This run uses the IHP SG13G2 PDK with a modified .lib file. The gates' delay, capacitance and power values were changed, so the results differ from those of the original IHP SG13G2. The other PDK files (.lef, .gds, wire RC) are unchanged.

`src/rtl/wgr_bus_trace.sv`:
```
// Snoops completed CPU memory transactions into a FIFO and serialises them as framed OUT_W-bit beats.
// Entry popped one edge after capture; beats advance only on valid&ready, outputs hold while ready is low.

module wgr_fifo #(
  parameter int W     = 8,
  parameter int DEPTH = 8
) (
  input  logic                       clk,
  input  logic                       rst_n,
  input  logic                       clr,
  input  logic                       push,
  input  logic                       pop,
  input  logic [W-1:0]               wr_dat,
  output logic [W-1:0]               rd_dat,
  output logic                       full,
  output logic                       empty,
  output logic [$clog2(DEPTH+1)-1:0] level
);
  localparam int AW = $clog2(DEPTH);
  localparam int LW = $clog2(DEPTH+1);

  logic [W-1:0]  mem [DEPTH];
  logic [AW-1:0] wr_ptr;
  logic [AW-1:0] rd_ptr;

  always_ff @(posedge clk) begin
    if (push) mem[wr_ptr] <= wr_dat;
  end

  always_ff @(posedge clk or negedge rst_n) begin
    if (!rst_n) begin
      wr_ptr <= '0;
      rd_ptr <= '0;
      level  <= '0;
    end else if (clr) begin
      wr_ptr <= '0;
      rd_ptr <= '0;
      level  <= '0;
    end else begin
      if (push) wr_ptr <= wr_ptr + AW'(1);
      if (pop)  rd_ptr <= rd_ptr + AW'(1);
      if (push && !pop)      level <= level + LW'(1);
      else if (pop && !push) level <= level - LW'(1);
    end
  end

  assign rd_dat = mem[rd_ptr];
  assign full   = (level == LW'(DEPTH));
  assign empty  = (level == '0);
endmodule

module wgr_bus_trace #(
  parameter int ADDR_W = 32,
  parameter int DATA_W = 32,
  parameter int DEPTH  = 8,
  parameter int OUT_W  = 8
) (
  input  logic                       clk,
  input  logic                       rst_n,
  input  logic [ADDR_W-1:0]          mem_addr,
  input  logic [DATA_W-1:0]          mem_write_data,
  input  logic [DATA_W-1:0]          mem_read_data,
  input  logic                       mem_read,
  input  logic                       mem_write,
  input  logic                       mem_busy,
  input  logic [1:0]                 mode,
  input  logic                       trace_en,
  input  logic                       trace_ready,
  output logic [OUT_W-1:0]           trace_out,
  output logic                       trace_valid,
  output logic                       trace_frame,
  output logic                       overflow,
  output logic [$clog2(DEPTH+1)-1:0] fifo_level
);
  localparam int NA = ADDR_W / OUT_W;
  localparam int ND = DATA_W / OUT_W;
  localparam int BW = $clog2(NA + ND + 1);
  localparam int SW = ADDR_W + DATA_W;

  typedef struct packed {
    logic              wr;
    logic [4:0]        seq;
    logic [ADDR_W-1:0] addr;
    logic [DATA_W-1:0] data;
  } entry_t;

  typedef enum logic {S_IDLE, S_LOAD} st_t;

  st_t             state, state_nx;
  logic            active, evt, push, pop, drop;
  logic            full, empty, drop_q, last;
  logic [4:0]      seq_q;
  entry_t          wr_ent, rd_ent;
  logic [SW-1:0]   rest_q;
  logic [BW-1:0]   beats_q;
  logic [OUT_W-1:0] hdr;

  assign active = trace_en && (mode == 2'd1 || mode == 2'd2);
  assign evt    = (mem_read || mem_write) && !mem_busy;
  assign last   = (beats_q == '0);
  assign push   = active && evt && (!full || pop);
  assign drop   = active && evt && full && !pop;

  always_comb begin
    wr_ent      = '0;
    wr_ent.wr   = mem_write;
    wr_ent.seq  = seq_q;
    wr_ent.addr = mem_addr;
    wr_ent.data = mem_write ? mem_write_data : mem_read_data;
  end

  wgr_fifo #(.W($bits(entry_t)), .DEPTH(DEPTH)) u_fifo (
    .clk    (clk),
    .rst_n  (rst_n),
    .clr    (!active),
    .push   (push),
    .pop    (pop),
    .wr_dat (wr_ent),
    .rd_dat (rd_ent),
    .full   (full),
    .empty  (empty),
    .level  (fifo_level)
  );

  // Popping on the last accepted beat keeps frames back-to-back.
  always_comb begin
    state_nx = state;
    pop      = 1'b0;
    if (!active) begin
      state_nx = S_IDLE;
    end else begin
      case (state)
        S_IDLE: begin
          if (!empty) begin
            pop      = 1'b1;
            state_nx = S_LOAD;
          end
        end
        S_LOAD: begin
          if (trace_ready && last) begin
            if (!empty) pop = 1'b1;
            else        state_nx = S_IDLE;
          end
        end
        default: state_nx = S_IDLE;
      endcase
    end
  end

  always_comb begin
    hdr      = '0;
    hdr[7]   = 1'b1;
    hdr[6]   = rd_ent.wr;
    hdr[5]   = drop_q;
    hdr[4:0] = rd_ent.seq;
  end

  always_ff @(posedge clk or negedge rst_n) begin
    if (!rst_n) state <= S_IDLE;
    else        state <= state_nx;
  end

  // A drop on the edge that reports the previous one keeps the flag set.
  always_ff @(posedge clk or negedge rst_n) begin
    if (!rst_n) begin
      seq_q  <= '0;
      drop_q <= 1'b0;
    end else if (!active) begin
      seq_q  <= '0;
      drop_q <= 1'b0;
    end else begin
      if (evt) seq_q <= seq_q + 5'd1;
      if (drop)                drop_q <= 1'b1;
      else if (pop && drop_q)  drop_q <= 1'b0;
    end
  end

  always_ff @(posedge clk or negedge rst_n) begin
    if (!rst_n) begin
      trace_out   <= '0;
      trace_valid <= 1'b0;
      trace_frame <= 1'b0;
      rest_q      <= '0;
      beats_q     <= '0;
    end else if (!active) begin
      trace_valid <= 1'b0;
      trace_frame <= 1'b0;
      trace_out   <= (mode == 2'd0) ? mem_addr[OUT_W-1:0] : '0;
    end else if (pop) begin
      trace_out   <= hdr;
      trace_valid <= 1'b1;
      trace_frame <= 1'b1;
      rest_q      <= {rd_ent.data, rd_ent.addr};
      beats_q     <= (mode == 2'd2) ? BW'(NA + ND) : BW'(NA);
    end else if (state == S_LOAD && trace_ready) begin
      trace_frame <= 1'b0;
      if (last) begin
        trace_valid <= 1'b0;
      end else begin
        trace_out <= rest_q[OUT_W-1:0];
        rest_q    <= rest_q >> OUT_W;
        beats_q   <= beats_q - BW'(1);
      end
    end
  end

  assign overflow = drop_q;
endmodule

```
`config.mk`:
```
export PLATFORM = ihp-sg13g2
export DESIGN_NAME = wgr_bus_trace
export DESIGN_NICKNAME = d
export VERILOG_FILES = /design/src/rtl/wgr_bus_trace.sv
export SDC_FILE = /design/constraint.sdc
export NUM_CORES = 1
export LEC_CHECK = 0
export ABC_AREA = 0
export BUFFER_PORTS_ARGS = -buffer_cell sg13g2_buf_2
export CAP_MARGIN = 20
export CORE_MARGIN = 24
export CORE_UTILIZATION = 40
export CTS_CLUSTER_DIAMETER = 200
export DETAILED_ROUTE_END_ITERATION = 10
export LIB_FILES = /design/modified/sg13g2_stdcell_typ_1p20V_25C.lib
export PLACE_DENSITY = 0.65
export SLEW_MARGIN = 30
export SYNTH_ARGS = -nofsm -noshare
export SYNTH_HDL_FRONTEND = slang
export SYNTH_SLANG_ARGS = --single-unit
```
`constraint.sdc`:
```
create_clock -name clk -period 1.2 [get_ports clk]
set_clock_uncertainty 0.05 [all_clocks]
set_input_delay 0.12 -clock clk [delete_from_list [all_inputs] [get_ports clk]]
set_output_delay 0.12 -clock clk [all_outputs]
set_load 0.01 [all_outputs]
```
`ihp-sg13g2_excerpts/config.mk`:
```
# From ihp-sg13g2/config.mk (excerpt)
# The design's config.mk overrides what is set with ?=.
export DONT_USE_CELLS += \
sg13g2_lgcp_1 \
sg13g2_sighold \
sg13g2_slgcp_1 \
sg13g2_dfrbp_2
export CORE_MARGIN ?= 17.5
export PLACE_DENSITY ?= 0.65
export MIN_ROUTING_LAYER    ?= Metal2
export MAX_ROUTING_LAYER    ?= Metal5
```
`ihp-sg13g2_excerpts/tech.lef`:
```
# From ihp-sg13g2/lef/sg13g2_tech.lef (excerpt)
LAYER Metal2
  TYPE ROUTING ;
  DIRECTION VERTICAL ;
  PITCH 0.48 ;
  WIDTH 0.20 ;
END Metal2
LAYER Metal3
  TYPE ROUTING ;
  DIRECTION HORIZONTAL ;
  PITCH 0.42 ;
  WIDTH 0.20 ;
END Metal3
LAYER Metal4
  TYPE ROUTING ;
  DIRECTION VERTICAL ;
  PITCH 0.48 ;
  WIDTH 0.20 ;
END Metal4
LAYER Metal5
  TYPE ROUTING ;
  DIRECTION HORIZONTAL ;
  PITCH 0.42 ;
  WIDTH 0.20 ;
END Metal5
# From ihp-sg13g2/lef/sg13g2_stdcell.lef (excerpt)
SITE CoreSite
  CLASS CORE ;
  SIZE 0.48 BY 3.78 ;
END CoreSite
```
`ihp-sg13g2_excerpts/setRC.tcl`:
```
# From ihp-sg13g2/setRC.tcl (excerpt)
# kohm/um and pF/um, for estimates until the routed wires are extracted.
set_layer_rc -layer Metal2 -resistance 2.53519E-03 -capacitance 1.69121E-04
set_layer_rc -layer Metal3 -resistance 1.54329E-03 -capacitance 1.82832E-04
set_layer_rc -layer Metal4 -resistance 6.31424E-04 -capacitance 1.66454E-04
set_layer_rc -layer Metal5 -resistance 6.84051E-04 -capacitance 8.57431E-05
set_wire_rc -signal -resistance 2.07259E-03 -capacitance 1.73072E-04
set_wire_rc -clock -resistance 2.48603E-03 -capacitance 1.44812E-04
```
`ihp-sg13g2_excerpts/modified/cells.lib`:
```
/* modified .lib: these are not the original PDK's values */
/* An excerpt, not the whole library; the values are the modified ones that the flow read. It holds,
   for a selection of cell families, the type with the most instances after synthesis (run 1). It
   also covers part of the worst setup path after synthesis (run 1). Some of that path's arcs have
   their delay table, with only the index points near the path's slews and loads. Where several
   tables fit an arc's edges, the slowest sets its delay; tables that set no delay on this path are
   left out. Further tables are examples, with their first few index points only. Everything else is
   left out. */
/* /design/modified/sg13g2_stdcell_typ_1p20V_25C.lib (modified) */
library (sg13g2_stdcell_typ_1p20V_25C) {
  delay_model : table_lookup;
  capacitive_load_unit (1,pf);
  leakage_power_unit : "1pW";
  time_unit : "1ns";
  voltage_unit : "1V";
  input_threshold_pct_fall : 50;
  input_threshold_pct_rise : 50;
  nom_voltage : 1.2;
  output_threshold_pct_fall : 50;
  output_threshold_pct_rise : 50;
  slew_lower_threshold_pct_fall : 20;
  slew_lower_threshold_pct_rise : 20;
  slew_upper_threshold_pct_fall : 80;
  slew_upper_threshold_pct_rise : 80;
  power_lut_template (POWER_7x7ds1) {
    variable_1 : input_transition_time;
    variable_2 : total_output_net_capacitance;
  }
  lu_table_template (TIMING_DELAY_7x7ds1) {
    variable_1 : input_net_transition;
    variable_2 : total_output_net_capacitance;
  }
  power_lut_template (passive_POWER_7x1ds1) {
    variable_1 : input_transition_time;
  }
  cell (sg13g2_a221oi_1) {
    area : 14.5152;
    cell_leakage_power : 194.163;
    pin (Y) {
      direction : "output";
      function : "!((A1*A2)+(B1*B2)+C1)";
      timing () {
        related_pin : "A2";
        timing_sense : negative_unate;
        timing_type : combinational;
        when : "(A1 * B1 * !B2 * !C1)";
        cell_rise (TIMING_DELAY_7x7ds1) {
          index_1 ("0.0186, 0.0966, 0.174");
          index_2 ("0.001, 0.0234");
          values ( \
            "0.129297, 0.346924", \
            "0.162288, 0.381285", \
            "0.1847, 0.406812" \
          );
        }
      }
      internal_power () {
        related_pin : "C1";
        rise_power (POWER_7x7ds1) {
          index_1 ("0.0186, 0.0966");
          index_2 ("0.001, 0.0234");
          values ( \
            "0.00660168, 0.00715519", \
            "0.00634787, 0.00673185" \
          );
        }
      }
    }
    pin (A1) {
      direction : "input";
      capacitance : 0.00341153;
    }
    pin (A2) {
      direction : "input";
      capacitance : 0.00345284;
    }
    pin (B1) {
      direction : "input";
      capacitance : 0.00336321;
    }
    pin (B2) {
      direction : "input";
      capacitance : 0.00347368;
    }
    pin (C1) {
      direction : "input";
      capacitance : 0.00328429;
    }
  }
  cell (sg13g2_and2_1) {
    area : 9.072;
    cell_leakage_power : 138.986;
    pin (X) {
      direction : "output";
      function : "(A*B)";
      timing () {
        related_pin : "B";
        timing_sense : positive_unate;
        timing_type : combinational;
        cell_rise (TIMING_DELAY_7x7ds1) {
          index_1 ("0.0186, 0.0966, 0.174");
          index_2 ("0.001, 0.0234");
          values ( \
            "0.0758249, 0.149486", \
            "0.108907, 0.183413", \
            "0.13146, 0.207248" \
          );
        }
      }
    }
    pin (A) {
      direction : "input";
      capacitance : 0.00302565;
    }
    pin (B) {
      direction : "input";
      capacitance : 0.00301798;
    }
  }
  cell (sg13g2_buf_1) {
    area : 7.2576;
    cell_leakage_power : 104.801;
    pin (X) {
      direction : "output";
      function : "A";
    }
    pin (A) {
      direction : "input";
      capacitance : 0.00185598;
    }
  }
  cell (sg13g2_buf_16) {
    area : 45.36;
    pin (X) {
      direction : "output";
      function : "A";
      timing () {
        related_pin : "A";
        timing_sense : positive_unate;
        timing_type : combinational;
        cell_fall (TIMING_DELAY_7x7ds1) {
          index_1 ("0.0186, 0.0966, 0.174");
          index_2 ("0.001, 0.3744, 0.624");
          values ( \
            "0.052392, 0.107535, 0.137209", \
            "0.0831303, 0.139347, 0.168948", \
            "0.103539, 0.161451, 0.191151" \
          );
        }
      }
    }
    pin (A) {
      direction : "input";
      capacitance : 0.0139809;
    }
  }
  cell (sg13g2_dfrbpq_1) {
    area : 48.9888;
    cell_leakage_power : 500.306;
    pin (Q) {
      direction : "output";
      function : "IQ";
      timing () {
        related_pin : "CLK";
        timing_sense : non_unate;
        timing_type : rising_edge;
        cell_fall (TIMING_DELAY_7x7ds1) {
          index_1 ("0.0186, 0.0966");
          index_2 ("0.001, 0.0234, 0.039");
          values ( \
            "0.155828, 0.211209, 0.246168", \
            "0.193813, 0.249322, 0.284419" \
          );
        }
      }
    }
    pin (CLK) {
      direction : "input";
      capacitance : 0.00296356;
      internal_power () {
        rise_power (passive_POWER_7x1ds1) {
          index_1 ("0.0186, 0.0966, 0.174");
          values ( \
            "0.0146922, 0.0141785, 0.0142136" \
          );
        }
      }
    }
    pin (D) {
      direction : "input";
      capacitance : 0.00151899;
    }
    pin (RESET_B) {
      direction : "input";
      capacitance : 0.00544273;
    }
    ff (IQ,IQN) {
      clear : "RESET_B'";
      clocked_on : "CLK";
      next_state : "D";
    }
  }
  cell (sg13g2_inv_1) {
    area : 5.4432;
    cell_leakage_power : 82.5342;
    pin (Y) {
      direction : "output";
      function : "!(A)";
      timing () {
        related_pin : "A";
        timing_sense : negative_unate;
        timing_type : combinational;
        cell_rise (TIMING_DELAY_7x7ds1) {
          index_1 ("0.0186, 0.0966");
          index_2 ("0.001, 0.0234");
          values ( \
            "0.0189195, 0.0781051", \
            "0.0366467, 0.117189" \
          );
        }
      }
    }
    pin (A) {
      direction : "input";
      capacitance : 0.0031542;
    }
  }
  cell (sg13g2_mux2_1) {
    area : 18.144;
    cell_leakage_power : 248.802;
    pin (X) {
      direction : "output";
      function : "(!S*A0)+(S*A1)";
      timing () {
        related_pin : "A0";
        timing_sense : positive_unate;
        timing_type : combinational;
        cell_rise (TIMING_DELAY_7x7ds1) {
          index_1 ("0.0186, 0.0966");
          index_2 ("0.001, 0.0234");
          values ( \
            "0.055989, 0.106037", \
            "0.081157, 0.13144" \
          );
        }
      }
      internal_power () {
        related_pin : "S";
        rise_power (POWER_7x7ds1) {
          index_1 ("0.0186, 0.0966, 0.174");
          index_2 ("0.001, 0.0234");
          values ( \
            "0.0111644, 0.0116326", \
            "0.0110521, 0.0114965", \
            "0.0110137, 0.011371" \
          );
        }
      }
    }
    pin (A0) {
      direction : "input";
      capacitance : 0.00258591;
    }
    pin (A1) {
      direction : "input";
      capacitance : 0.00268269;
    }
    pin (S) {
      direction : "input";
      capacitance : 0.00469679;
    }
  }
  cell (sg13g2_nand2b_1) {
    area : 9.072;
    cell_leakage_power : 114.47;
    pin (Y) {
      direction : "output";
      function : "!(!A_N*B)";
      timing () {
        related_pin : "A_N";
        timing_sense : positive_unate;
        timing_type : combinational;
        cell_rise (TIMING_DELAY_7x7ds1) {
          index_1 ("0.0186, 0.0966, 0.174");
          index_2 ("0.001, 0.0234, 0.039");
          values ( \
            "0.0437555, 0.0987529, 0.135311", \
            "0.0717705, 0.127247, 0.163962", \
            "0.089439, 0.145423, 0.18208" \
          );
        }
      }
    }
    pin (A_N) {
      direction : "input";
      capacitance : 0.00188343;
    }
    pin (B) {
      direction : "input";
      capacitance : 0.00254131;
    }
  }
  cell (sg13g2_nor2_1) {
    area : 7.2576;
    cell_leakage_power : 134.336;
    pin (Y) {
      direction : "output";
      function : "!(A+B)";
    }
    pin (A) {
      direction : "input";
      capacitance : 0.00364882;
    }
    pin (B) {
      direction : "input";
      capacitance : 0.00350287;
    }
  }
  cell (sg13g2_nor2_2) {
    area : 10.8864;
    pin (Y) {
      direction : "output";
      function : "!(A+B)";
      timing () {
        related_pin : "B";
        timing_sense : negative_unate;
        timing_type : combinational;
        cell_fall (TIMING_DELAY_7x7ds1) {
          index_1 ("0.0186, 0.0966, 0.174");
          index_2 ("0.001, 0.0234, 0.039");
          values ( \
            "0.0136324, 0.0328512, 0.0448879", \
            "0.026657, 0.0600644, 0.0755136", \
            "0.0335214, 0.0778762, 0.0976378" \
          );
        }
      }
    }
    pin (A) {
      direction : "input";
      capacitance : 0.00696398;
    }
    pin (B) {
      direction : "input";
      capacitance : 0.00672518;
    }
  }
  cell (sg13g2_o21ai_1) {
    area : 9.072;
    cell_leakage_power : 184.894;
    pin (Y) {
      direction : "output";
      function : "!((A1+A2)*B1)";
      timing () {
        related_pin : "A1";
        timing_sense : negative_unate;
        timing_type : combinational;
        cell_rise (TIMING_DELAY_7x7ds1) {
          index_1 ("0.0186, 0.0966");
          index_2 ("0.001, 0.0234");
          values ( \
            "0.0668415, 0.223627", \
            "0.0953483, 0.256032" \
          );
        }
      }
    }
    pin (A1) {
      direction : "input";
      capacitance : 0.00354013;
    }
    pin (A2) {
      direction : "input";
      capacitance : 0.00350763;
    }
    pin (B1) {
      direction : "input";
      capacitance : 0.00337011;
    }
  }
  cell (sg13g2_or4_1) {
    area : 14.5152;
    cell_leakage_power : 129.073;
    pin (X) {
      direction : "output";
      function : "(A+B+C+D)";
      timing () {
        related_pin : "A";
        timing_sense : positive_unate;
        timing_type : combinational;
        cell_fall (TIMING_DELAY_7x7ds1) {
          index_1 ("0.0186, 0.0966, 0.174");
          index_2 ("0.001, 0.0234");
          values ( \
            "0.115521, 0.169441", \
            "0.131756, 0.185663", \
            "0.143467, 0.197762" \
          );
        }
      }
    }
    pin (A) {
      direction : "input";
      capacitance : 0.00282076;
    }
    pin (B) {
      direction : "input";
      capacitance : 0.00272189;
    }
    pin (C) {
      direction : "input";
      capacitance : 0.00268619;
    }
    pin (D) {
      direction : "input";
      capacitance : 0.0025967;
    }
  }
  cell (sg13g2_tiehi) {
    area : 7.2576;
    cell_leakage_power : 75.4859;
    pin (L_HI) {
      direction : "output";
      function : "1";
    }
  }
  cell (sg13g2_xnor2_1) {
    area : 14.5152;
    cell_leakage_power : 196.715;
    pin (Y) {
      direction : "output";
      function : "!(A^B)";
      timing () {
        related_pin : "A";
        timing_sense : non_unate;
        timing_type : combinational;
        cell_rise (TIMING_DELAY_7x7ds1) {
          index_1 ("0.0186, 0.0966");
          index_2 ("0.001, 0.0234, 0.039");
          values ( \
            "0.0625555, 0.214377, 0.317799", \
            "0.0942285, 0.25137, 0.355211" \
          );
        }
      }
    }
    pin (A) {
      direction : "input";
      capacitance : 0.00702724;
    }
    pin (B) {
      direction : "input";
      capacitance : 0.00636039;
    }
  }
}
```
Results with the modified .lib:
Yosys cells after proc, flatten, opt, wreduce, memory -nomap -nowiden

Memory sizes are Yosys's and may differ from the RTL's.
Cells that the tools add are included.

Equality and inequality tests: 12
Bitwise gates (word level): 1
Mux-type cells: 41
Reductions and logical operators: 25
$add $sub $neg: 6

Operator list:

| operator            | number |
|---|---|
| $mux 64             | 3 |
| $mux 8              | 5 |
| $mux 32             | 1 |
| $mux 4              | 7 |
| $mux 1              | 17 |
| $mux 3              | 4 |
| $ne 3x1->1 const B  | 4 |
| $logic_and 1x1->1   | 11 |
| $mux 5              | 2 |
| $logic_not 4->1     | 2 |
| $sub 4x1->4 const B | 2 |
| $add 3x1->3 const B | 2 |
| $ne 2x1->1 const B  | 3 |
| $add 5x1->5 const B | 1 |
| $add 4x1->4 const B | 1 |
| $eq 4x4->1 const B  | 1 |
| $logic_not 1->1     | 4 |
| $pmux 1 s2          | 2 |
| $reduce_and 2->1    | 2 |
| $logic_or 1x1->1    | 3 |
| $ne 3x3->1 const B  | 1 |
| $reduce_and 3->1    | 1 |
| $eq 2x1->1 const B  | 1 |
| $eq 2x2->1 const B  | 1 |
| 4 further kinds     | 4 |

RAM bits: 560
Input port bits: 105
Output and inout port bits: 15
Memories kept: 1
Register bits: 95

Memories:

| memory     | words | bits a word | rd ports | clocked after memory_dff | write ports | RTL line | text |
|---|---|---|---|---|---|---|---|
| u_fifo.mem | 8     | 70          | 1        | 0                        | 1           | 22       | `logic [W-1:0] mem [DEPTH];` |

Longest topological paths before layout

Gate-level depths: netlist (run 1).

Depth after elaboration: 12
Depth in mapped cells: 10
Gate-level depth less buffers: 5

Modules after synthesis

Synthesis (run 1) repeated with hierarchy kept, for this count alone.

Cell total of the unflattened synthesis: 2042
Area, all modules: 58488.6 um2

Modules (own cells, without submodules):

| module        | cells each | area each (um2) | times used |
|---|---|---|---|
| wgr_fifo      | 1578       | 49282.7         | 1 |
| wgr_bus_trace | 464        | 9205.9          | 1 |

Least setup slack after synthesis (run 1)

No wires, ideal clock.

Path kind: register -> register
Start: register beats_q[1]
End: register rest_q[54]
Stages on the path, launching flop included: 11
Data arrival time: 1048 ps
Path slack: -41 ps
Library setup time: 142 ps
Cells stage by stage: dfrbpq_1 buf_8 or4_1 a221oi_1 buf_2 and2_1 buf_8 nor2_2 buf_8 buf_16 a221oi_1

Word-level cells in the longest chain between the ends: 7
Elaborated cells between the ends (all ways): 9
Those cells by class: eq/ne (1); mux (4); reduce/logical (4)

Ends and longest elaborated chain:

| element                                                   | RTL line | text |
|---|---|---|
| start: declaration                                        | 95       | `logic [BW-1:0] beats_q;` |
| start signal: assignment                                  | 194      | `beats_q <= (mode == 2'd2) ? BW'(NA + ND) : BW'(NA);` |
| start signal: assignment                                  | 202      | `beats_q <= beats_q - BW'(1);` |
| $logic_not 4->1 (*)                                       | 100      | `assign last = (beats_q == '0);` |
| $logic_and 1x1->1                                         | 140      | `if (trace_ready && last) begin` |
| $mux 1                                                    | 140      |  |
| $pmux 1 s2                                                | 132      | `case (state)` |
| $mux 1                                                    | 129      | `if (!active) begin` |
| $ne 2x2->1 (no line) or $reduce_bool 2->1 (tied branches) | --       |  |
| $reduce_and 3->1 (no line)                                | --       |  |
| end signal: assignment                                    | 193      | `rest_q <= {rd_ent.data, rd_ent.addr};` |
| end signal: assignment                                    | 201      | `rest_q <= rest_q >> OUT_W;` |
| end: declaration                                          | 94       | `logic [SW-1:0] rest_q;` |

Every way passes the cells marked *; elsewhere a longest branch is shown, timed or not.
A chain may end at the register's enable or synchronous reset.

Worst setup path in the final report (run 1)

Start: register beats_q[1]
End: register rest_q[40]

The elaborated chain is that of the path after synthesis.

The excerpt's cells in the synthesized netlist (run 1)

Cells by type:

| cell                          | number | area (um2) |
|---|---|---|
| dfrbpq_1                      | 655    | 32087.7 |
| mux2_1                        | 605    | 10977.1 |
| buf_1                         | 116    | 841.9 |
| o21ai_1                       | 70     | 635.0 |
| a221oi_1                      | 65     | 943.5 |
| nand2b_1                      | 50     | 453.6 |
| and2_1                        | 41     | 372.0 |
| nor2_1                        | 31     | 225.0 |
| inv_1                         | 30     | 163.3 |
| xnor2_1                       | 6      | 87.1 |
| or4_1                         | 4      | 58.1 |
| buf_16                        | 1      | 45.4 |
| nor2_2                        | 1      | 10.9 |
| tiehi                         | 1      | 7.3 |
| types not in the excerpt (20) | 431    | 9335.0 |
| all cells                     | 2107   | 56242.7 |

Cell delays on the worst setup path before layout (run 1)

No wires, ideal clock.

Path kind: register -> register
Launch clock arrival: 0.0000 ns

Arcs:

| cell     | pins     | edges        | slew at the input (ns) | fanout | output load (pF) | cell delay (ns) |
|---|---|---|---|---|---|---|
| dfrbpq_1 | CLK to Q | rise to fall | 0.0000                 | 1      | 0.0069           | 0.1614 |
| buf_8    | A to X   | fall to fall | 0.0317                 | 5      | 0.0230           | 0.0640 |
| or4_1    | A to X   | fall to fall | 0.0205                 | 3      | 0.0088           | 0.1346 |
| a221oi_1 | A2 to Y  | fall to rise | 0.0375                 | 1      | 0.0022           | 0.1488 |
| buf_2    | A to X   | rise to rise | 0.1083                 | 4      | 0.0147           | 0.0984 |
| and2_1   | B to X   | rise to rise | 0.0372                 | 1      | 0.0071           | 0.1040 |
| buf_8    | A to X   | rise to rise | 0.0462                 | 3      | 0.0172           | 0.0628 |
| nor2_2   | B to Y   | rise to fall | 0.0195                 | 1      | 0.0069           | 0.0189 |
| buf_8    | A to X   | fall to fall | 0.0191                 | 7      | 0.0341           | 0.0622 |
| buf_16   | A to X   | fall to fall | 0.0235                 | 10     | 0.0336           | 0.0591 |
| a221oi_1 | A2 to Y  | fall to rise | 0.0186                 | 1      | 0.0015           | 0.1342 |

Data arrival time: 1.0483 ns
Data required time: 1.0076 ns
Path slack: -0.0408 ns

Results with the modified .lib:
==> impl_results.md, run 1 <==
- Actual transition at the worst max-transition pin: about 0.23 ns
- RePlAce Congestion: between 0.4 and 0.5
- Routed via count divided by cell count: between 6 and 7
- Number of tapcells: 0
- GRT Total Usage: about 8%
- Path category of the worst min-delay check: primary input to register
- Outcome: finished, violations left
- Total number of vias: 19400
- Register clock-pin slew on the reported worst setup and hold paths: about 0.02 ns
- Fraction of synthesized cell area taken by the top area cell type: a little under three fifths
- Initial Util: 40.5%
- Worst-skew pair later-pin latency: 0.27 ns
- Synthesized-area fraction occupied by ao, oa, aoi and oai cells: a little under 4%
- Leakage power: between 5000 and 6000 nW
- Power per cell area: 1060 nW/um^2
- Detailed-routing wirelength on Metal2: 60.2 mm
- Fraction of synthesized cell area in xor and xnor cells: less than 1%
- First-pass iteration count of the detailed router: 4
- Cts bufs inserted: 99
- Max-cap violations: 0
- Cell variety after synth: 34
- Number of synthesis warnings: 1
- Arrival time of data at the critical path endpoint: approximately 1.5 ns
- Number of max-fanout violations in the final report: 1
- Vertical extent of the die: about 420 um
- Max Buffers Root-to-Sink: 3
- Half-perimeter wire length after placement: just over 80 mm
- Metal4 wirelength from detailed routing: between 2 and 2.5 mm
- Top cell types by occurrence after synthesis: dfrbpq_1 (655), mux2_1 (605), mux4_1 (140)
- Final critical-path setup slack: -0.258 ns
- Upper clock frequency limit: 686 MHz
- Tcrit/Tclk final: 122%
- Post-layout util: 53.8%
- Slew Viols, Final: 0
- Total Neg Setup Slack: -90.07 ns
- Clock Tree Root: buf_16
- FF-to-FF path depth: 10
- Sinks on Clock Net: roughly 660
- Largest net degree at the start of global routing: 17
- Cell taking the most area after synthesis: dfrbpq_1
- DRT iter0 DRCs: 1009
- Metal3 WL post-DR: approximately 50 mm
- DRC violations left: 0
- Dominant synthesized flop cell: dfrbpq_1
- Width of the die: 423 um
- Worst slack at placement: -0.388 ns
- Crit Path Category: register to register
- Peak supply drop: approximately 13 mV
- Worst hold stages: 3
- Setup violators final: 640
- Fraction of final layout cells with drive strength greater than 1: roughly a fifth
- Post-synthesis sequential element count: 655
- Peak fanout along the critical path: 7
- Metal4 track utilization from global routing: less than 1%
- Power Total: around 80 mW
- Number of failing hold endpoints at the final stage: 0
- Area growth from synthesis to layout: 32.9%
- Synthesized area divided by synthesized cell count: 26.7 sq um
- Multiplexer share of the synthesized area: between 20% and 30%
- Area of the core: between 100000 and 150000 sq um
- Initial antenna violation count: 0
- Sequential cell area fraction in the yosys report: 57.1%
- Port buffer count: between 100 and 150
- Worst relative slew slack: 90.7%
- Cell with the most instances after synthesis: dfrbpq_1
- Count of antenna diodes in the layout: 0
- CTS tree: built
- Vias in the first global route: 21200
- Crit path time final: between 1 and 1.5 ns
- Synth Instances: 2107
- H-tree level count: 4
- Metal3 Resource Use GR: approximately an eighth
- GR Layer Usage Metal2: around 19%
- Summed instance area of the synthesized netlist: 56200 sq um
- GR peak layer: Metal2
- Violations in the final reports: max-fanout violations, negative setup slack
- Cell Rows: around 100
- Type of origin of the critical path: register
- # nets final: approximately 3300
- Routed wire length per instance: approximately 35 um
- Leading post-synthesis cells by cell area: dfrbpq_1 (57%), mux2_1 (20%), mux4_1 (9.5%)
- Congestion Overflow GR: 0
- Post-route antenna net violation count: 0
- Combinational family with the most area after synthesis: multiplexers
- Required time at the worst-slack endpoint: roughly 1.2 ns
- Area share of and/or/nand/nor cells after synthesis: about 3.6%
- Die outline area: between 150000 and 200000 sq um
- First-pass GRT wire length: 166 mm
- Total wire length: between 100 and 150 mm
- Category of the worst setup path capture point: register
- Unrepaired setup endpoints after global routing: true
- Ports: 120
[placed cells by master (no fill, tap or decap), drive strengths merged, types with 7 or more instances in the layout]
cell type / n
and2: 41
nand3: 16
mux2: 605
nand2b: 50
nor4: 7
nand2: 18
tiehi: 560
dfrbpq: 655
dlygate4sd3: 24
nor3: 24
o21ai: 70
inv: 30
nor2: 32
a21oi: 59
nor2b: 9
buf: 785
mux4: 140
a221oi: 65
[layer usage]
metal   up-vias  part of all wire (%)
Metal2     8962                    54
Metal4        2                   2.0
Metal3      326                    44
Metal1    10100                     -
Metal5        -                0.0062
[repair_timing]
action | in CTS | in global routing
pin swaps | 38 | 38
hold buffers | 24 | 0
endpoints found under the hold margin | 192 | 0
setup buffers | 85 | 44
gates resized for setup | 539 | 163
endpoints found under the setup margin | 632 | 648
[power breakdown]
group	internal, mW	switching, mW
registers	44.3	1.12
logic	4.76	2.67
clock network	20.3	6.43
[registers in the layout, indices dropped and copies added, names as in the netlist]
signal and cells:
u_fifo.level 4, u_fifo.mem 560, u_fifo.wr_ptr 3, trace_frame 1, state 1, overflow 1
seq_q 5, beats_q 4, trace_valid 1, u_fifo.rd_ptr 3, rest_q 64, trace_out 8
[final timing paths]
kind,end,slack [ns],start
min in group asynchronous,rest_q[27]$_DFFE_PN0P_,0.16,rst_n
worst max-delay path,rest_q[40]$_DFFE_PN0P_,-0.26,beats_q[1]$_DFFE_PN0P_
max in group asynchronous,u_fifo.level[0]$_DFFE_PN0P_,0.60,rst_n
worst max register to register,rest_q[40]$_DFFE_PN0P_,-0.26,beats_q[1]$_DFFE_PN0P_
worst min-delay path,trace_out[5]$_DFFE_PN0P_,0.06,mem_addr[5]
worst min register to register,u_fifo.mem[2][63]$_DFFE_PP_,0.23,u_fifo.mem[2][63]$_DFFE_PP_
[worst max-delay path, stage by stage (launching register included)]
cell,delay [ns]
dfrbpq_2,0.19
buf_2,0.07
or4_1,0.14
a221oi_1,0.21
buf_2,0.11
and2_2,0.14
buf_2,0.08
buf_8,0.07
buf_16,0.06
nor3_2,0.02
a221oi_1,0.15
[through the flow]
stage	hold WS [ns]	cell area (sq um)	cells
2_1_floorplan	0.168	60300	2666
3_3_place_gp	0.227	61900	3001
3_5_place_dp	0.228	61900	3001
4_1_cts	0.0208	73200	3215
5_1_grt	0.0303	74800	3227
6_report	0.0573	74800	3227
[final cells by class]
| type | instances | area [sq um] |
|---|---|---|
| clock buffer | 114 | 5140 |
| fill | 6726 | 64100 |
| inverter | 30 | 163 |
| multi-input combinational | 1173 | 20900 |
| sequential | 655 | 32100 |
| tie | 560 | 4060 |
| timing repair buffer | 695 | 12400 |
[logic make-up (layout without fill, tap and decap cells)]
kind of cell              Yosys count  in the layout
other                               1            560
AOI/OAI and AO/OA                 201            201
xor gates and xnor gates           12             12
muxes                             745            745
DFF                               655            655
buffers and inverters             278            839
and+or+nand+nor                   215            215
Note: power is estimated with default switching activity, not from simulation.
==> run 2, diff against run 1 <==
Settings changed: PLACE_DENSITY 0.65 to 0.64, SYNTH_HIERARCHICAL set to 1.
Results with the modified .lib:
==> run 2 against run 1 <==
The run still ends with max-fanout violations, negative setup slack unresolved. Hold slack better by 0.015 ns. Critical path depth up 4. Clock power about the same. Critical path type unchanged.
==> impl_results.md, run 2 <==
- Leakage power: 6340 nW (+8.3%)
- Routed wire length per instance: 34.1 um (-2.0%)
- Metal4 wirelength from detailed routing: 1.12 mm (-49%)
- Instance area after placement: 61700 sq um (-0.36%)
- Required time at the worst-slack endpoint: 1.29 ns (+0.05 ns)
- Unrepaired setup endpoints after global routing: true
- Type of origin of the critical path: register
- Count of antenna diodes in the layout: 0 (unchanged)
- Final hold slack: 0.0724 ns (+0.0151 ns)
- First-pass iteration count of the detailed router: 4 (unchanged)
- Max Buffers Root-to-Sink: 3 (unchanged)
- Number of synthesis warnings: 4 (+3)
- Crit Path Category: register to register
- Half-perimeter wire length after placement: 76.7 mm (-7.3%)
- Largest net degree at the start of global routing: 17 (unchanged)
- Vertical extent of the die: 430 um (+1.8%)
- Crit path time final: 1.43 ns (-0.0296 ns)
- Top cell types by occurrence after synthesis: mux2_1 (743), dfrbpq_1 (655), mux4_1 (140)
- Cell with the most instances after synthesis: mux2_1
- Layout Cells excl Fill: 3061 (-5.1%)
- Synthesized area divided by synthesized cell count: 28.6 sq um (+7.3%)
- Vias in the first global route: 20500 (-3.4%)
- Slowest-stage cell, CP: dfrbpq_2
- Cell Rows: 100 (+2.0%)
- Category of the worst setup path capture point: register
- Ports: 120 (unchanged)
- Non-Filler Cell Area, Final: 73800 sq um (-1.3%)
- Largest Register: u_fifo/mem
- Upper clock frequency limit: 700 MHz (+2.1%)
- Most used cells in the layout excluding fill and tap cells: mux2_1 (743), dfrbpq_1 (650), tiehi (560), buf_16 (244), buf_2 (184)
- H-tree level count: 4 (unchanged)
- DRC violations left: 0 (unchanged)
- Cell variety after synth: 42 (+24%)
- Dominant synthesized flop cell: dfrbpq_1
- Fraction of final layout cells with drive strength greater than 1: 17.5% (-2.5 points)
- Summed instance area of the synthesized netlist: 58500 sq um (+4.0%)
- Metal3 WL post-DR: 46.1 mm (-7.4%)
- Fraction of synthesized cell area taken by the top area cell type: 54.9% (-2.2 points)
- Arrival time of data at the critical path endpoint: 1.52 ns (+0.02 ns)
- Post-route antenna net violation count: 0 (unchanged)
- Routed via count divided by cell count: 5.95 (-0.80%)
- Power per cell area: 1040 nW/um^2 (-2.5%)
- Path category of the worst min-delay check: primary input to register
- Outcome: finished, violations left
- Worst slack at placement: -0.433 ns (-0.0447 ns)
- Sequential cell area fraction in the yosys report: 54.9% (-2.2 points)
- Number of max-fanout violations in the final report: 1 (unchanged)
- Number of failing hold endpoints at the final stage: 0 (unchanged)
- Sinks on Clock Net: 655 (unchanged)
- Leading registers by flop count: u_fifo/mem: 560 flops, rest_q: 64 flops, trace_out: 8 flops
- Peak fanout along the critical path: 5 (-2)
- # nets final: 3153 (-5.0%)
- Largest stage delay on the critical path: 0.18 ns (-0.03 ns)
- Die outline area: 185000 sq um (+3.5%)
- Tcrit/Tclk final: 119% (-2.5 points)
- Port buffer count: 119 (unchanged)
- Post-synthesis sequential element count: 655 (unchanged)
- Total number of vias: 18200 (-5.9%)
- Initial antenna violation count: 0 (unchanged)
- Detailed-routing wirelength on Metal2: 57.1 mm (-5.1%)
- Commonest non-fill, non-tap cell in the layout: mux2_1
- Power Total: 76.6 mW (-3.8%)
- GRT Total Usage: 7.17% (-0.82 points)
- Cell total after placement: 2844 (-5.2%)
- Actual transition at the worst max-transition pin: 0.367 ns (+0.133 ns)
- First-pass GRT wire length: 156 mm (-6.2%)
- CTS tree: built
- Total wire length: 104 mm (-7.0%)
- Worst-skew pair later-pin latency: 0.26 ns (about the same)
- Synth Instances: 2042 (-3.1%)
- Congestion Overflow GR: 0 (unchanged)
- Slew Viols, Final: 0 (unchanged)
- Cell taking the most area after synthesis: dfrbpq_1
- Leading post-synthesis cells by cell area: dfrbpq_1 (55%), mux2_1 (23%), mux4_1 (9.1%)
- Number of flip-flops in the largest register: 560 (unchanged)
- Initial Util: 40.5% (about the same)
- Max-cap violations: 0 (unchanged)
- Area growth from synthesis to layout: 26.1%
- Violations in the final reports: max-fanout violations, negative setup slack
- Register clock-pin slew on the reported worst setup and hold paths: 0.02 ns (about the same)
- Area of the core: 144000 sq um (+4.0%)
- Setup violators final: 619 (-3.3%)
- Clock Tree Root: buf_16
- Cts bufs inserted: 99 (unchanged)
- Width of the die: 430 um (+1.8%)
- DRT iter0 DRCs: 635 (-37%)
- Cell chain of the critical path: nor4_2, nor2b_2, buf_1, a21o_2, nand2_2, a21oi_2, buf_8, buf_1, nand2_2, nor2_2, buf_8, buf_16, buf_16, mux2_1
- Worst relative slew slack: 85.4% (-5.3 points)
- Final critical-path setup slack: -0.228 ns (+0.0296 ns)
- Number of tapcells: 0 (unchanged)
- Peak supply drop: 14.1 mV (+9.0%)
- RePlAce Congestion: 0.484 (-1.6%)
-- run 2: cell types whose count changed in the layout (fill, tap and decap cells not counted), sizes merged, moves of 14 or more --
cell | previous run | this run
a21oi | 59 | 12
mux2 | 605 | 743
and2 | 41 | 19
a221oi | 65 | 26
or3 | 0 | 17
nand2b | 50 | 6
and3 | 3 | 17
o21ai | 70 | 11
buf | 785 | 656
-- run 2: what timing repair did --
action | in CTS | in global routing
endpoints found under the hold margin | 200 | 8
hold buffers | 31 | 1
gates resized for setup | 495 | 101
endpoints found under the setup margin | 640 | 644
pin swaps | 35 | 33
setup buffers | 60 | 35
cloned | 0 | 0
-- run 2: worst paths after layout --
kind	start	to	slack (ns)	depth (start not counted)
setup / recovery	u_fifo/level[0]$_DFFE_PN0P_	u_fifo/mem[6][32]$_DFFE_PP_	-0.23	14
hold / removal	mem_busy	seq_q[0]$_DFFE_PN0P_	0.07	4
setup reg to reg	u_fifo/level[0]$_DFFE_PN0P_	u_fifo/mem[6][32]$_DFFE_PP_	-0.23	14
hold reg to reg	u_fifo/mem[2][13]$_DFFE_PP_	u_fifo/mem[2][13]$_DFFE_PP_	0.23	1
max in group asynchronous	rst_n	rest_q[48]$_DFFE_PN0P_	0.33	4
min in group asynchronous	rst_n	rest_q[6]$_DFFE_PN0P_	0.34	2
-- run 2: critical path: cells and delay by family, from the launching register on --
kind                   cells  cell delay, ns
buffers and inverters      6            0.40
and+or+nand+nor            5            0.34
AOI/OAI and AO/OA          2            0.22
DFF                        1            0.18
muxes                      1            0.09
-- run 2: stage by stage --
| step | TNS (ns) | util [%] |
|---|---|---|
| floorplan | -230.14 | - |
| global placement | -189.26 | 42.7 |
| detailed placement | -192.35 | 42.7 |
| CTS | -67.24 | 50.3 |
| global route | -151.03 | 51.1 |
| finish | -99.54 | 51.1 |
-- run 2: area by class of cell --
cell class | instances | area (sq um)
multi-input cells | 1133 | 21500
clock buffers | 114 | 5140
inverters | 25 | 151
tie cells | 560 | 4060
flip-flops and latches | 655 | 32100
repair buffers | 574 | 10800
fillers | 7262 | 70700
-- run 2: layer usage --
metal	vias up	share of wire (%)	track usage, %
Metal5	-	0	0
Metal4	0	1.1	0
Metal3	155	44	11.8
Metal2	8444	55	17.4
Metal1	9622	-	-
-- run 2: cells by family after synthesis --
group           Yosys count  share of synthesized area [%]
mux                     883                           32.2
simple gates            173                           2.83
xor+xnor                 15                          0.372
buf+inv                 253                           8.49
other cells               1                         0.0124
flops                   655                           54.9
compound gates           62                           1.26
-- run 2: power by group --
part	internal (mW)	total, mW	switching [mW]
registers	43.2	43.9	0.746
logic	3.82	5.93	2.11
clock network	20.3	26.7	6.44
total	67.3	76.6	9.29
==> run 3, diff against run 2 <==
Settings changed: PLACE_DENSITY 0.64 to 0.62, SYNTH_HIERARCHICAL 1 to not set.
Clock period 1.2 ns to 1.77 ns, I/O delays scaled along.
Results with the modified .lib:
==> run 3 against run 2 <==
The run ends with max-fanout violations unresolved. Global-route usage grew 0.34 points. Sequential power fell by 30%. Hold slack worse by 0.010 ns. Combinational power decreased by 31%. Critical endpoint is now u_fifo.mem[5][38]$_DFFE_PP_. Largest power group unchanged.
==> impl_results.md, run 3 (same netlist as run 1, synthesis figures left out) <==
- # Post-CTS Setup Buffers: 0 (-100%)
- Power per cell area: 806 nW/um^2 (-22%)
- FF-to-FF path depth: 8 (-6)
- Die outline area: 179000 sq um (-3.4%)
- Commonest non-fill, non-tap cell in the layout: dfrbpq_1
- Routed via count divided by cell count: 6.12 (+2.8%)
- First-pass iteration count of the detailed router: 5 (+1)
- Cell Rows: 98 (-2.0%)
- Initial Util: 40.5% (about the same)
- Share of total power in the clock network: 34.3% (-0.6 points)
- Post-route antenna net violation count: 0 (unchanged)
- Area of the core: 139000 sq um (-3.8%)
- Crit path time final: 1.68 ns (+0.252 ns)
- Cts bufs inserted: 99 (unchanged)
- Most used cells in the layout excluding fill and tap cells: dfrbpq_1 (655), mux2_1 (605), tiehi (560), buf_1 (228), buf_2 (193)
- Ports: 120 (unchanged)
- Leading registers by flop count: u_fifo.mem: 560 flops, rest_q: 64 flops, trace_out: 8 flops
- H-tree level count: 4 (unchanged)
- Switching portion of total power: 12.7% (+0.54 points)
- Number of flip-flops in the largest register: 560 (unchanged)
- Peak fanout along the critical path: 8 (+3)
- Metal3 WL post-DR: 47.9 mm (+3.8%)
- Outcome: finished, violations left
- Max-cap violations: 0 (unchanged)
- Congestion Overflow GR: 0 (unchanged)
- Total number of vias: 18200 (-0.38%)
- Number of failing hold endpoints at the final stage: 0 (unchanged)
- # nets final: 3058 (-3.0%)
- Largest Register: u_fifo.mem
- Actual transition at the worst max-transition pin: 0.396 ns (+0.0293 ns)
- Upper clock frequency limit: 595 MHz (-15%)
- CTS tree: built
- Metal4 wirelength from detailed routing: 1.50 mm (+34%)
- GRT Total Usage: 7.51% (+0.34 points)
- Worst Hold Endpoint: u_fifo.mem[2][42]$_DFFE_PP_
- Setup slack of the worst register-to-register path: 0.09 ns (+0.32 ns)
- Count of antenna diodes in the layout: 0 (unchanged)
- Arrival time of data at the critical path endpoint: 1.78 ns (+0.26 ns)
- Power dissipated by switching net loads: 6.72 mW (-28%)
- Internal portion of total power: 46.3 mW (-31%)
- DRC violations left: 0 (unchanged)
- Total Neg Setup Slack: 0 ns (+99.54 ns)
- Type of origin of the critical path: register
- Max Buffers Root-to-Sink: 3 (unchanged)
- Tcrit/Tclk final: 94.9% (-24 points)
- Total wire length: 104 mm (-0.50%)
- Launch instance of the worst min-delay path: mem_addr[10]
- Port buffer count: 119 (unchanged)
- Combinational Power Share: 7.7% (about the same)
- Initial antenna violation count: 0 (unchanged)
- Sequential fraction of design power: 58.0% (+0.6 points)
- Sinks on Clock Net: 655 (unchanged)
- Register clock-pin slew on the reported worst setup and hold paths: 0.02 ns (about the same)
- Final critical-path setup slack: 0.0900 ns (+0.318 ns)
- Fraction of final layout cells with drive strength greater than 1: 10.8% (-6.8 points)
- Peak supply drop: 15.1 mV (+7.4%)
- Worst r2r src: u_fifo.level[2]$_DFFE_PN0P_
- Detailed-routing wirelength on Metal2: 54.4 mm (-4.8%)
- Slew Viols, Final: 0 (unchanged)
- Routed wire length per instance: 35.0 um (+2.7%)
- First-pass GRT wire length: 155 mm (-0.12%)
- Worst slack at placement: 0.0374 ns (+0.470 ns)
- Unrepaired setup endpoints after global routing: false
- Worst relative slew slack: 84.2% (-1.2 points)
- Number of tapcells: 0 (unchanged)
- Worst hold stages: 2 (-2)
- Vias in the first global route: 20200 (-1.7%)
- Category of the worst setup path capture point: register
- Number of max-fanout violations in the final report: 1 (unchanged)
- Leakage power: 6290 nW (-0.72%)
- Vertical extent of the die: 423 um (-1.7%)
- Crit Path Category: register to register
- Filler Cell Count: 7496 (+3.2%)
- Area growth from synthesis to layout: 17.0%
- Worst-skew pair later-pin latency: 0.27 ns (about the same)
- Half-perimeter wire length after placement: 78.3 mm (+2.0%)
- Capture point of the worst reg-to-reg path: u_fifo.mem[5][38]$_DFFE_PP_
- Largest net degree at the start of global routing: 17 (unchanged)
- Width of the die: 423 um (-1.7%)
- Startpoint of the worst setup timing path: u_fifo.level[2]$_DFFE_PN0P_
- Clock Tree Root: buf_16
- Required time at the worst-slack endpoint: 1.87 ns (+0.58 ns)
- Setup violators final: 0 (-100%)
- Violations in the final reports: max-fanout violations
- RePlAce Congestion: 0.489 (+1.1%)
- Path category of the worst min-delay check: primary input to register
- DRT iter0 DRCs: 798 (+26%)
## run 3: repair_timing
action / in CTS / in global routing
setup endpoints to repair: 0 / 46
hold buffers: 13 / 0
endpoints found under the hold margin: 56 / 0
gates resized for setup: 0 / 4
## run 3: critical path, stage by stage (launching register included)
cell and delay [ns]:
dfrbpq_1 0.19, nor3_2 0.14, and2_1 0.17, a21o_1 0.21, buf_1 0.13, or4_1 0.22, buf_2 0.17, buf_2 0.14
mux2_1 0.13
## run 3: power by group through the flow
stage / clock (mW) / sequential [mW] / combinational [mW]
CTS: 18.3 / 30.7 / 4.11
global route: 18.8 / 30.9 / 4.44
detailed placement: 0 / 30.9 / 4.05
finish: 18.2 / 30.7 / 4.09
global placement: 0 / 30.9 / 3.99
floorplan: 0 / 30.6 / 3.33
## run 3: worst max path at each step
stage,endpoint,cells past startpoint
global route,u_fifo.mem[3][50]$_DFFE_PP_,8
floorplan,rest_q[54]$_DFFE_PN0P_,10
detailed placement,u_fifo.mem[3][11]$_DFFE_PP_,8
finish,u_fifo.mem[5][38]$_DFFE_PP_,8
CTS,u_fifo.mem[6][27]$_DFFE_PP_,8
global placement,u_fifo.mem[6][26]$_DFFE_PP_,8
## run 3: stage by stage
| step | util [%] | instances | power [mW] | cell area, sq um | hold slack (ns) |
|---|---|---|---|---|---|
| global route | 47.4 | 2966 | 54.1 | 65800 | 0.00907 |
| global placement | 43.5 | 2839 | 34.9 | 60400 | 0.227 |
| detailed placement | 43.5 | 2839 | 35.0 | 60400 | 0.228 |
| floorplan | - | 2666 | 33.9 | 60300 | 0.214 |
| finish | 47.4 | 2966 | 53.0 | 65800 | 0.0622 |
| CTS | 47.4 | 2966 | 53.1 | 65800 | 0.000107 |
## run 3: cell type report
cell class / instances / area (sq um) / area share, %
clock buffers: 114 / 5140 / 7.81
multi-input cells: 1173 / 20700 / 31.5
flip-flops and latches: 655 / 32100 / 48.8
inverters: 30 / 163 / 0.248
tie cells: 560 / 4060 / 6.18
repair buffers: 434 / 3620 / 5.50
## run 3: metal layers
| metal | global-route usage [%] | part of all wire [%] |
|---|---|---|
| Metal5 | 0 | 0.046 |
| Metal4 | 0.171 | 1.4 |
| Metal3 | 12.6 | 46 |
| Metal2 | 17.7 | 52 |
